<file path="config.mk">
export PLATFORM = ihp-sg13g2
export DESIGN_NAME = branch_resolve
export DESIGN_NICKNAME = d
export VERILOG_FILES = /design/src/rtl/branch_resolve_pkg.sv /design/src/rtl/branch_cond.sv /design/src/rtl/branch_resolve.sv
export SDC_FILE = /design/constraint.sdc
export NUM_CORES = 1
export LEC_CHECK = 0
export BUFFER_PORTS_ARGS = -buffer_cell sg13g2_buf_2
export CAP_MARGIN = 5
export CORE_UTILIZATION = 47
export DETAILED_ROUTE_END_ITERATION = 10
export PLACE_DENSITY = 0.81
export SETUP_SLACK_MARGIN = 0.1
export SYNTH_ARGS = -nofsm -noshare
export SYNTH_HDL_FRONTEND = slang
export SYNTH_SLANG_ARGS = --single-unit
export TNS_END_PERCENT = 50
</file>
<file path="constraint.sdc">
create_clock -name clk -period 4 [get_ports clk]
set_input_delay 0.6 -clock clk [delete_from_list [all_inputs] [get_ports clk]]
set_output_delay 0.6 -clock clk [all_outputs]
set_load 0.05 [all_outputs]
</file>
<file path="src/rtl/branch_resolve_pkg.sv">
// Shared encodings for the execute-stage branch resolution unit.
package branch_resolve_pkg;

  localparam int XLEN_DEFAULT         = 32;
  localparam int SQUASH_DEPTH_DEFAULT = 2;

  // RV32I conditional-branch funct3 encodings (010/011 are unused).
  typedef enum logic [2:0] {
    F3_BEQ  = 3'b000,
    F3_BNE  = 3'b001,
    F3_BLT  = 3'b100,
    F3_BGE  = 3'b101,
    F3_BLTU = 3'b110,
    F3_BGEU = 3'b111
  } branchFunct3_e;

  typedef enum logic {
    IDLE   = 1'b0,
    SQUASH = 1'b1
  } resolveState_e;

endpackage

</file>
<file path="src/rtl/branch_cond.sv">
// Conditional branch evaluation from the comparator's subtract flags.
module branch_cond
  import branch_resolve_pkg::*;
(
  input  logic [2:0] funct3,
  input  logic       subMsb,
  input  logic       overflowSub,
  input  logic       equal,
  input  logic       rs1Msb,
  input  logic       rs2Msb,
  output logic       cond
);

  logic lessSigned;
  logic lessUnsigned;

  // Signed less-than needs the overflow correction; unsigned resolves on
  // differing MSBs first, otherwise the signed result is already exact.
  always_comb begin
    // NOTE: every combinational output gets a default first so no path leaves it unassigned (no latch).
    cond         = 1'b0;
    lessSigned   = subMsb ^ overflowSub;
    lessUnsigned = (rs1Msb != rs2Msb) ? rs2Msb : lessSigned;
    case (funct3)
      F3_BEQ:  cond = equal;
      F3_BNE:  cond = ~equal;
      F3_BLT:  cond = lessSigned;
      F3_BGE:  cond = ~lessSigned;
      F3_BLTU: cond = lessUnsigned;
      F3_BGEU: cond = ~lessUnsigned;
      default: cond = 1'b0;
    endcase
  end

endmodule

</file>
<file path="src/rtl/branch_resolve.sv">
// Execute-stage branch resolution: evaluates branch/jump, registers a single
// redirect/link result behind valid/ready, then drops wrong-path instructions.
module branch_resolve
  import branch_resolve_pkg::*;
#(
  parameter int XLEN         = XLEN_DEFAULT,
  parameter int SQUASH_DEPTH = SQUASH_DEPTH_DEFAULT
) (
  input  logic            clk,
  input  logic            rstN,
  input  logic            inValid,
  output logic            inReady,
  input  logic            isBranch,
  input  logic            isJal,
  input  logic            isJalr,
  input  logic [2:0]      funct3,
  input  logic [XLEN-1:0] pc,
  input  logic [XLEN-1:0] imm,
  input  logic [XLEN-1:0] rs1Val,
  input  logic            rs1Msb,
  input  logic            rs2Msb,
  input  logic [XLEN-1:0] sub,
  input  logic            overflowSub,
  input  logic            equal,
  output logic            outValid,
  input  logic            outReady,
  output logic            redirect,
  output logic [XLEN-1:0] redirectPc,
  output logic [XLEN-1:0] linkVal,
  output logic            misaligned,
  output logic            squashing
);

  localparam int CW = (SQUASH_DEPTH < 1) ? 1 : $clog2(SQUASH_DEPTH + 1);

  resolveState_e   state, stateNext;
  logic [CW-1:0]   cnt, cntNext;
  logic            accept;
  logic            loadResult;
  logic            cond;
  logic            taken;
  logic            targetMisaligned;
  logic [XLEN-1:0] pcTarget;
  logic [XLEN-1:0] jalrTarget;
  logic [XLEN-1:0] target;
  logic [XLEN-1:0] pcPlus4;

  // Only the sign of the comparator difference is consumed here.
  logic            unusedSub;
  assign unusedSub = ^sub[XLEN-2:0];

  branch_cond uCond (
    .funct3      (funct3),
    .subMsb      (sub[XLEN-1]),
    .overflowSub (overflowSub),
    .equal       (equal),
    .rs1Msb      (rs1Msb),
    .rs2Msb      (rs2Msb),
    .cond        (cond)
  );

  assign inReady   = ~outValid | outReady;
  assign accept    = inValid & inReady;
  assign squashing = (state == SQUASH);

  // Target adders: JALR clears bit 0; everything wraps modulo 2^XLEN.
  assign pcTarget         = pc + imm;
  assign jalrTarget       = (rs1Val + imm) & ~{{(XLEN-1){1'b0}}, 1'b1};
  assign target           = isJalr ? jalrTarget : pcTarget;
  assign pcPlus4          = pc + XLEN'(4);
  assign taken            = isJalr | isJal | (isBranch & cond);
  assign targetMisaligned = taken & (target[1:0] != 2'b00);

  // Next state: taken aligned redirect starts a squash window; each accepted
  // instruction in the window is consumed silently.
  always_comb begin
    stateNext  = state;
    cntNext    = cnt;
    loadResult = 1'b0;
    case (state)
      IDLE: begin
        if (accept) begin
          loadResult = 1'b1;
          if (taken && !targetMisaligned && SQUASH_DEPTH != 0) begin
            stateNext = SQUASH;
            cntNext   = CW'(SQUASH_DEPTH);
          end
        end
      end
      SQUASH: begin
        if (accept) begin
          cntNext = cnt - CW'(1);
          if (cnt <= CW'(1)) stateNext = IDLE;
        end
      end
      default: stateNext = IDLE;
    endcase
  end

  // State and squash counter registers.
  always_ff @(posedge clk or negedge rstN) begin
    if (!rstN) begin
      // NOTE: sequential state uses non-blocking assignments so all registers update from pre-edge values.
      state <= IDLE;
      cnt   <= '0;
    end else begin
      state <= stateNext;
      cnt   <= cntNext;
    end
  end

  // Single-entry result register; held while downstream stalls.
  always_ff @(posedge clk or negedge rstN) begin
    if (!rstN) begin
      outValid   <= 1'b0;
      redirect   <= 1'b0;
      misaligned <= 1'b0;
      redirectPc <= '0;
      linkVal    <= '0;
    end else if (loadResult) begin
      outValid   <= 1'b1;
      redirect   <= taken & ~targetMisaligned;
      misaligned <= targetMisaligned;
      redirectPc <= target;
      linkVal    <= pcPlus4;
    end else if (outReady) begin
      outValid   <= 1'b0;
      redirect   <= 1'b0;
      misaligned <= 1'b0;
    end
  end

endmodule

</file>
* After elaboration in Yosys (flattened, before gate mapping) *
Cells that the tools add are included.

operators by class
  add/subtract/negate cells = 4
  order comparisons = 1
  equal/unequal tests = 9
  muxes and demuxes = 18
  bitwise gates (word level) = 14
  reductions and logical operators = 6

operators with widths
  operator               count
  $add 32x32->32         2
  $add 32x3->32 const B  1
  $mux 32                1
  $eq 3x3->1 const B     4
  $mux 1                 11
  $mux 2                 3
  $not 1->1              6
  $pmux 1 s6             1
  $and 1x1->1            4
  $ne 2x2->1 const B     2
  $pmux 2 s2             1
  $reduce_bool 2->1      2
  $eq 3x1->1 const B     1
  $logic_not 3->1        1
  $or 1x1->1             3
  $reduce_and 3->1       1
  $le 2x1->1 const B     1
  $ne 2x1->1 const B     1
  $pmux 1 s2             1
  $sub 2x1->2 const B    1
  $logic_and 1x1->1      1
  $logic_not 1->1        1
  $ne 1x1->1             1
  $xor 1x1->1            1

word-level totals
  register bits after elaboration = 70
  bits of input ports = 142
  output and inout port bits = 69
  word-level logic and storage cells = 59

* Logic depth before layout (Yosys ltp) *
Gate-level depths: netlist of the first run.

  depth in word-level cells = 12
  depth in mapped cells = 17
  depth with buffers taken out = 13

* Modules after synthesis *
From an unflattened synthesis of the first run, not the netlist that was laid out.

unflattened totals
  cell total of the unflattened synthesis = 1009
  area, all modules = 12584.0 um2

modules (own cells, without submodules)
  module          times used  cells an instance  area an instance (um2)  sequential area each (um2)
  branch_resolve  1           996                12442.4                 3429.2
  branch_cond     1           13                 141.5                   0.0

* Least setup slack after synthesis of the first run *
OpenSTA, ideal clock, no wires.

  path type = input to register
  from = input port pc[3]
  to = register linkVal[31]
  library setup time = 0.119 ns
  data arrival time = 2.688 ns
  required time = 3.881 ns
  setup slack = 1.193 ns
  stages = 16
  buffers on the path = 4
  path through = buf_8 > and4_2 > and3_1 > buf_4 > and4_1 > buf_4 > and4_2 > nand3_1 > nor2_2 > and4_2 > and3_1 > buf_8 > and4_2 > nand4_1 > or3_1 > nand3_1

on the way
  longest elaborated chain between the ends = 1

RTL lines
  element               RTL line               RTL
  from (decl)           branch_resolve.sv:17   input logic [XLEN-1:0] pc,
  $add 32x3->32         branch_resolve.sv:70   assign pcPlus4 = pc + XLEN'(4);
  to (signal assigned)  branch_resolve.sv:125  linkVal <= pcPlus4;
  to (decl)             branch_resolve.sv:29   output logic [XLEN-1:0] linkVal,

No other way between the ends.
A chain may end at the register's enable or synchronous reset.

* Final worst setup path of the first run *
  from = input port imm[0]
  to = register redirectPc[25]

on the way
  longest elaborated chain between the ends = 2
  elaborated cells between the ends (all ways) = 3
  those cells by class = 2 x add/sub; 1 x mux

RTL lines
  element                                   RTL line                                    RTL
  from (decl)                               branch_resolve.sv:18                        input logic [XLEN-1:0] imm,
  $add 32x32->32, on equally long branches  branch_resolve.sv:67, branch_resolve.sv:68
  $mux 32 *                                 branch_resolve.sv:69                        assign target = isJalr ? jalrTarget : pcTarget;
  to (signal assigned)                      branch_resolve.sv:124                       redirectPc <= target;
  to (decl)                                 branch_resolve.sv:28                        output logic [XLEN-1:0] redirectPc,

Every way passes the cells marked *; elsewhere a longest branch is shown, timed or not.

==> results of run 1 <==
sequential cells by signal, indices dropped and copies added (netlist names):
register and flops:
linkVal 32, redirectPc 32, squashing 1, misaligned 1, redirect 1, outValid 1, cnt 2
synth_stat cells (3+ instances only):
cell type / n / area [sq um]
mux2_1: 15 / 272
nand2_1: 137 / 994
buf_2: 14 / 127
nor2_1: 73 / 530
and2_1: 26 / 236
or2_1: 21 / 191
nand2b_1: 13 / 118
a221oi_1: 19 / 276
nor3_1: 27 / 245
o21ai_1: 139 / 1260
or4_1: 4 / 58.1
dfrbpq_1: 70 / 3430
xnor2_1: 77 / 1120
and4_1: 4 / 58.1
a22oi_1: 14 / 152
buf_1: 70 / 508
or3_1: 3 / 38.1
and4_2: 4 / 65.3
inv_1: 32 / 174
xor2_1: 40 / 581
nand3b_1: 10 / 127
a21oi_1: 53 / 481
buf_4: 15 / 218
nor2b_1: 14 / 127
nor3_2: 3 / 49.0
nor4_1: 9 / 98.0
a21o_1: 26 / 330
and3_1: 13 / 165
buf_8: 4 / 94.3
nand3_1: 37 / 336
nand4_1: 15 / 163
routing by layer:
layer   part of all wire  GRT usage  vias to the layer above
Metal2              0.50      0.232                     3226
Metal3              0.46      0.160                      208
Metal1                 -          -                     3770
Metal5                 0          0                        -
Metal4             0.033    0.00145                        0
critical path: stages:
cell	delay, ns
buf_2	0.07
buf_1	0.15
a21oi_1	0.14
a221oi_1	0.09
o21ai_1	0.27
nand2b_1	0.16
nand4_1	0.32
a22oi_1	0.25
nand3_1	0.21
a221oi_1	0.25
nor2_1	0.08
xnor2_1	0.10
mux2_1	0.13
xnor2_1	0.13
mux2_1	0.13
per-stage QoR:
stage	hold WS, ns	power (mW)	area, sq um	utilization
after detailed placement	0.275	2.98	13800	0.517
final	0.281	3.83	14600	0.547
after CTS	0.283	3.86	14600	0.547
after global routing	0.296	4.02	14600	0.547
after floorplan	0.281	2.54	12700	-
after global placement	0.271	2.95	13800	0.517
report_power, final:
group / switching (mW) / internal, mW
logic: 1.00 / 0.452
clock network: 0.268 / 0.606
registers: 0.106 / 1.39
total: 1.38 / 2.45
final timing paths:
check,startpoint,endpoint,slack [ns]
min in group asynchronous,rstN,redirectPc[22],0.56
max reg2reg,outValid,linkVal[21],2.44
min reg2reg,redirectPc[14],redirectPc[14],0.28
max,imm[0],redirectPc[25],1.08
min,redirectPc[14],redirectPc[14],0.28
max in group asynchronous,rstN,linkVal[16],2.63
area by class of cell:
cell class | count | area (sq um)
multi-input combinational | 798 | 8090
clock inverter | 10 | 54.4
inverter | 32 | 174
sequential | 70 | 3430
timing repair buffer | 240 | 2070
clock buffer | 17 | 749
fill | 1544 | 12000
cells by family (layout without fill, tap and decap cells):
family / count (synthesis) / count (layout) / share of synthesized area
AO/OA/AOI/OAI: 251 / 251 / 0.197
XOR/XNOR: 117 / 117 / 0.134
flip-flops: 70 / 70 / 0.270
AND/OR/NAND/NOR: 415 / 415 / 0.285
buffers and inverters: 136 / 299 / 0.0920
multiplexers: 15 / 15 / 0.0215
==> metrics.txt, run 1 <==
Final Non-Filler Cells roughly 1200; PD cells roughly 260 nW/um^2; Initial Utilization 0.477; CP Max Fanout 8; CTS clk-pin slew, worst paths roughly 0.030 ns; commonest non-fill, non-tap cell in the layout buf_2; Final min period approximately 2.9 ns; wire per inst roughly 25 um; share of cells above drive strength 1 0.176; die height 199 um; hold path depth 2; pre-CTS setup slack roughly 0.83 ns; Die ar. a little under 40000 sq um; Post-CTS Setup Repair Bufs 0; max-cap check violation count 0; core area between 20000 and 30000 sq um; Overflow after GRT 0; TAP cells 0; io pins approximately 210; vias in the first global route just over 7000; Final Hold Fails 0; CTS Buf Count 17; Setup Skew 0.00667 ns; Syn Nets 1146; synthesized cell area around 13000 sq um; Worst Slack Setup Final 1.08 ns; crit end category flop; status finished, violations left; Avg Inst Size Synth roughly 13 sq um; largest net degree at the start of global routing 17; Final HPWL DP between 20000 and 25000 um; first-pass GRT wire length about 45000 um; DRC 0; # rows 43; placed instance count about 1100; WS Path Type in2reg; later-pin clock latency in the skew report ~0.30 ns; Finish-stage setup viols 0; global-route usage over all layers 0.0966; antenna cell count 0; Gate Count Post-Synth ~1000; initial DRC count 402; ys flop type dfrbpq_1; worst vdd ir about 3500 uV; root buffer cell buf_8; GP Congestion around 0.52; Seq cells post-synth 70; First-pass DRT Iterations 4; initial antenna violation count 0; CTS tree done; max-slew violation count 0; worst path required time roughly 4.2 ns; worst slew pin tran approximately 0.35 ns; commonest cells after routing, fill and taps aside buf_2, o21ai_1, nand2_1; IO buf count roughly 180; post-CTS resize count 0; worst relative slew slack 0.860; routed wl Metal4 around 960 um; number of nets in the layout 1301; synth unique cells 34; P_leak 834 nW; Worst EP arrival approximately 3.1 ns; Syn. warnings 1; Vias/cell 6.17; RSZ-0062 raised after global routing false; f_max around 340 MHz; H-tree Lvls 4; Metal3 routed WL approximately 13000 um; antenna-violating nets left 0; failing checks fanout limit; wire length on Metal2 14500 um; Die Width roughly 200 um; register area share after synthesis 0.270; sum of negative setup slack 0 ns; routed via count a little over 7000; startpoint class of the critical path input pin; WL final just under 30000 um; pins over their fanout limit 1; period utilization 0.729; CTS max path bufs 2; area grow syn2layout 14.8%; post-cts hold buffer count 0; CTS Sinks 70; class of the worst hold path reg2reg; Reg2Reg Depth 9
Note: power is estimated with default switching activity, not from simulation.
==> run 2: changes to the inputs <==
--- a/config.mk
+++ b/config.mk
@@ -5,11 +5,12 @@
 export SDC_FILE = /design/constraint.sdc
 export NUM_CORES = 1
 export LEC_CHECK = 0
+export ABC_AREA = 1
 export BUFFER_PORTS_ARGS = -buffer_cell sg13g2_buf_2
 export CAP_MARGIN = 5
 export CORE_UTILIZATION = 47
 export DETAILED_ROUTE_END_ITERATION = 10
-export PLACE_DENSITY = 0.81
+export PLACE_DENSITY = 0.82
 export SETUP_SLACK_MARGIN = 0.1
 export SYNTH_ARGS = -nofsm -noshare
 export SYNTH_HDL_FRONTEND = slang
==> constraint.sdc (replaced) <==
create_clock -name clk -period 2.8 [get_ports clk]
set_input_delay 0.42 -clock clk [delete_from_list [all_inputs] [get_ports clk]]
set_output_delay 0.42 -clock clk [all_outputs]
set_load 0.05 [all_outputs]
==> run 2 against run 1 <==
The run ends with fanout limit, setup timing unresolved. Clock-buffer cell count did not move. Utilization is 20 points higher. Cell area increased by 20%. Combinational power rose by 64%. Die area down 9.1%. Hold slack improved by 0.016 ns. Cell count up 40%. Clock power up 44%. Critical endpoint is now redirectPc[6]. Highest routed layer is now Metal5.
==> metrics.txt, run 2 <==
commonest cells after routing, fill and taps aside buf_1, nand2_1, buf_2; WS Path Type in2reg; post-cts hold buffer count 0; Syn Nets approximately 1100; ys flop type dfrbpq_1; Vias/cell between 5 and 6; First-pass DRT Iterations 5; routed wl Metal4 5540 um; Worst Slack Setup Final -0.961 ns; Overflow after GRT 0; status finished, violations left; dominant cells by area after synthesis dfrbpq_1, nand2_1, inv_1, a21oi_1, nand2_2; cell mode on critical path buf_1; fill cell count between 1000 and 1500; Metal3 routed WL around 14000 um; period utilization 1.34; WL final between 30000 and 40000 um; DRC 0; PD cells 334 nW/um^2; initial DRC count just over 800; Crit-path slowest cell nand3_1; P_leak approximately 530 nW; wire per inst around 24 um; critical path depth between 40 and 50; worst slew pin tran between 0.4 and 0.5 ns; io pins ~210; largest area contributor in the netlist dfrbpq_1; failing checks fanout limit, setup timing; Gate Count Post-Synth just under 1000; Initial Utilization 0.483; largest net degree at the start of global routing 17; Final min period 3.76 ns; root buffer cell buf_8; max incr delay on CP around 0.18 ns; global-route usage over all layers 0.133; Setup Skew about 0.0064 ns; synth unique cells 28; Avg Inst Size Synth roughly 11 sq um; Final HPWL DP around 23000 um; vias in the first global route approximately 8500; startpoint class of the critical path input pin; H-tree Lvls 4; IO buf count between 150 and 200; wire length on Metal2 ~19000 um; worst relative slew slack 0.828; later-pin clock latency in the skew report 0.30 ns; CP Max Fanout 3; CTS max path bufs 2; CTS clk-pin slew, worst paths 0.03 ns; CTS Sinks 70; Seq cells post-synth 70; total power roughly 5.8 mW; dpl cell area 14100 sq um; worst path required time 2.98 ns; Buf/Inv on CP 36; max-cap check violation count 0; Worst EP arrival between 3 and 4 ns; f_max approximately 270 MHz; max-slew violation count 0; TAP cells 0; Synth top cells by count nand2_1, inv_1, a21oi_1; first-pass GRT wire length between 50000 and 60000 um; Syn. warnings 1; crit end category flop; share of cells above drive strength 1 0.237; Die ar. 36100 sq um; RSZ-0062 raised after global routing true; class of the worst hold path reg2reg; die height roughly 190 um; worst vdd ir 7810 uV; antenna cell count 0; GP Congestion 0.521; # rows 40; number of nets in the layout 1764; initial antenna violation count 0; Die Width roughly 190 um; CTS tree done; core area around 23000 sq um; routed via count around 9000; Worst Hold Slack slightly below 0.3 ns; Finish-stage setup viols 18; CP delay by family, top buffers and inverters; Yosys top cell area share 0.304; pins over their fanout limit 1; synthesized cell area 11300 sq um; antenna-violating nets left 0; Final Hold Fails 0; cell area after layout 17400 sq um; Top Registers linkVal: 32 flops, redirectPc: 32 flops, cnt: 2 flops; CTS Buf Count 17; hold path depth 2; Reg2Reg Depth 7; area grow syn2layout 54.4%; register area share after synthesis 0.304; most frequent cell after synthesis nand2_1; commonest non-fill, non-tap cell in the layout buf_1
-- run 2: cell types whose count changed after synthesis, sizes merged, moves of 23 or more --
cell   change
nand2    +180
xnor2     -55
o21ai     -91
a21oi     +35
inv      +163
and2      -24
nor2      -28
a21o      -23
xor2      -36
nand3     +39
buf       -86
nor3      -23
-- run 2: worst min-delay path: stages, from the launching register on --
cell	delay, ns
dfrbpq_1	0.18
inv_1	0.03
o21ai_1	0.05
-- run 2: metal layers --
metal,part of all wire,track usage
Metal2,0.48,0.352
Metal4,0.14,0.0256
Metal5,0.0022,0.000389
Metal3,0.37,0.176
-- run 2: stage by stage --
stage / setup WS (ns) / util / TNS [ns] / cells
finish: -0.961 / 0.746 / -9.46 / 1630
detailed placement: -0.692 / 0.605 / -6.52 / 1351
global route: -1.04 / 0.746 / -12.84 / 1630
floorplan: -0.184 / - / -0.591 / 992
global placement: -0.596 / 0.605 / -5.34 / 1351
CTS: -0.288 / 0.716 / -2.74 / 1599
-- run 2: logic make-up (layout without fill, tap and decap cells) --
family | Yosys count | after routing | synth area share
AOI/OAI and AO/OA | 140 | 140 | 0.116
buffers and inverters | 213 | 851 | 0.115
DFF | 70 | 70 | 0.304
xor gates and xnor gates | 26 | 26 | 0.0334
muxes | 26 | 26 | 0.0418
and+or+nand+nor | 517 | 517 | 0.390
-- run 2: report_power, final --
group | total, mW | internal, mW | switching [mW]
Clock | 1.26 | 0.865 | 0.389
Sequential | 2.17 | 2.00 | 0.168
Combinational | 2.40 | 0.835 | 1.57
Total | 5.83 | 3.70 | 2.12
-- run 2: repair_timing --
item	CTS	global route
setup buffers	221	31
pin swaps	24	39
setup endpoints to repair	14	27
gates resized for setup	28	101
-- run 2: final timing paths --
check,slack (ns),end,start
min in group asynchronous,0.35,redirectPc[14],rstN
min,0.30,linkVal[5],linkVal[5]
max,-0.96,redirectPc[6],imm[1]
max in group asynchronous,1.75,linkVal[4],rstN
max reg2reg,1.14,redirectPc[12],outValid
min reg2reg,0.30,linkVal[5],linkVal[5]
-- run 2: layout make-up --
class                   count  area (sq um)  share of cell area
multi-input cells         709          6700               0.384
repair buffers            629          5400               0.310
flip-flops and latches     70          3430               0.197
inverters                 195          1100              0.0631
clock buffers              17           749              0.0430
clock inverters            10          54.4             0.00312
==> run 3: changes to the inputs <==
--- a/config.mk
+++ b/config.mk
@@ -8,6 +8,7 @@
 export ABC_AREA = 1
 export BUFFER_PORTS_ARGS = -buffer_cell sg13g2_buf_2
 export CAP_MARGIN = 5
+export CORE_MARGIN = 30
 export CORE_UTILIZATION = 47
 export DETAILED_ROUTE_END_ITERATION = 10
 export PLACE_DENSITY = 0.82
==> run 3 against run 2 <==
The run still ends with fanout limit, setup timing unresolved. Hold slack improved by 0.0012 ns. Sequential share of layout area increased by 0.49 points. Register-to-register slack improved by 0.06 ns. Critical path depth increased by 1. Global-route usage decreased by 3.2 points. Cell count decreased by 0.49%. Utilization decreased by 1.8 points. Flip-flop and latch count unchanged. Wire length increased by 0.16%. Combinational power about the same. Clock-buffer cell count unchanged.
==> metrics.txt, run 3 (synthesized netlist as in run 2, its figures left out) <==
GR peak layer Metal2; status finished, violations left; io pins 211; worst vdd ir ~10000 uV; max incr delay on CP ~0.13 ns; DRC 0; Metal4 Use GR 0.0140; worst relative slew slack 0.843; First-pass DRT Iterations 4; CTS max path bufs 2; global-route usage over all layers 0.100; max-slew violation count 0; share of cells above drive strength 1 0.208; CP delay by family, top buffers and inverters; CTS tree done; f_max 261 MHz; Overflow after GRT 0; Metal3 Use GR 0.136; routed via count between 9000 and 10000; vias in the first global route approximately 8100; TAP cells 0; failing checks fanout limit, setup timing; Metal2 usage in global routing 0.266; Worst Hold Slack slightly below 0.3 ns; crit end category flop; H-tree Lvls 4; CTS Sinks 70; RSZ-0062 raised after global routing true; Initial Utilization 0.483; die height between 200 and 250 um; initial antenna violation count 0; Buf/Inv on CP 35; initial DRC count 797; pins over their fanout limit 1; largest net degree at the start of global routing 17; core area roughly 23000 sq um; startpoint class of the critical path input pin; CP Max Fanout 2; P_leak roughly 530 nW; CTS clk-pin slew, worst paths roughly 0.030 ns; # rows 40; antenna-violating nets left 0; GP Congestion around 0.55; Vias/cell around 5.6; root buffer cell buf_8; number of nets in the layout about 1800; Crit-path slowest cell nand3_1; commonest non-fill, non-tap cell in the layout buf_1; worst slew pin tran about 0.39 ns; wire per inst around 24 um; WS Path Type in2reg; area grow syn2layout 50.7%; Die ar. around 46000 sq um; cell mode on critical path buf_1; total power 5.82 mW; IO buf count approximately 180; commonest cells after routing, fill and taps aside buf_1, nand2_1, buf_2; class of the worst hold path reg2reg; antenna cell count 0; Worst EP arrival 4.01 ns; Finish-stage setup viols 17; Final min period between 3 and 4 ns; Worst Slack Setup Final -1.03 ns; CTS Buf Count 17; Final HPWL DP approximately 25000 um; Top Registers linkVal: 32 flops, redirectPc: 32 flops, cnt: 2 flops; period utilization 1.37; WL final between 30000 and 40000 um; first-pass GRT wire length roughly 53000 um; Final Hold Fails 0; Die Width roughly 210 um; pre-CTS setup slack -0.739 ns; later-pin clock latency in the skew report approximately 0.3 ns; Setup Skew around 0.0053 ns; worst path required time between 2 and 3 ns; PD cells ~340 nW/um^2; max-cap check violation count 0
-- run 3: cell count changes in the layout (fill, tap and decap cells not counted), moves of 6 or more --
cell | previous run | this run
nand2_2 | 83 | 77
inv_2 | 12 | 6
nand2_1 | 235 | 241
buf_2 | 224 | 212
nor2_1 | 34 | 43
buf_1 | 382 | 404
nor2_2 | 12 | 3
buf_8 | 20 | 4
inv_1 | 190 | 196
-- run 3: repair_timing --
item / in CTS / in global routing
hold buffers: 0 / 0
gates resized for setup: 7 / 59
endpoints found under the setup margin: 11 / 24
pin swaps: 9 / 23
setup buffers: 198 / 48
-- run 3: final cells by class --
type | instances | area (sq um)
repair buffers | 621 | 5020
clock inverters | 10 | 54.4
multi-input cells | 709 | 6660
flip-flops and latches | 70 | 3430
clock buffers | 17 | 749
inverters | 195 | 1100
fillers | 1108 | 6360
-- run 3: per-layer routing --
| layer | vias to the layer above | routed length, um |
|---|---|---|
| Metal5 | - | 20 |
| Metal4 | 6 | 4730 |
| Metal3 | 629 | 14300 |
| Metal2 | 4022 | 19600 |
| Metal1 | 4411 | - |
-- run 3: report_power, final --
part / total, mW / internal, mW / switching [mW]
clock network: 1.25 / 0.865 / 0.381
registers: 2.17 / 2.00 / 0.168
logic: 2.41 / 0.815 / 1.59
-- run 3: worst register-to-register path, stage delays in order (launching register included) --
cell      delay, ns
dfrbpq_1       0.18
nand2_1        0.07
nand2_1        0.13
nor2_1         0.35
buf_1          0.26
buf_1          0.16
buf_1          0.16
nand3_1        0.11
o21ai_1        0.05
-- run 3: final timing paths --
path,from,endpoint,slack (ns),cells after the start
hold / removal,redirectPc[1],redirectPc[1],0.30,2
setup reg to reg,outValid,linkVal[12],1.20,8
min in group asynchronous,rstN,redirectPc[21],0.35,1
setup / recovery,imm[0],redirectPc[8],-1.03,46
max in group asynchronous,rstN,redirectPc[25],1.81,4
hold reg to reg,redirectPc[1],redirectPc[1],0.30,2
-- run 3: per-stage QoR --
step           cells  utilization  TNS [ns]  cell area [sq um]
2_1_floorplan    992            -    -0.591              11300
3_3_place_gp    1349        0.604     -5.11              14100
3_5_place_dp    1349        0.604     -6.43              14100
4_1_cts         1574        0.703     -3.87              16400
5_1_grt         1622        0.728    -14.56              17000
6_report        1622        0.728    -11.14              17000
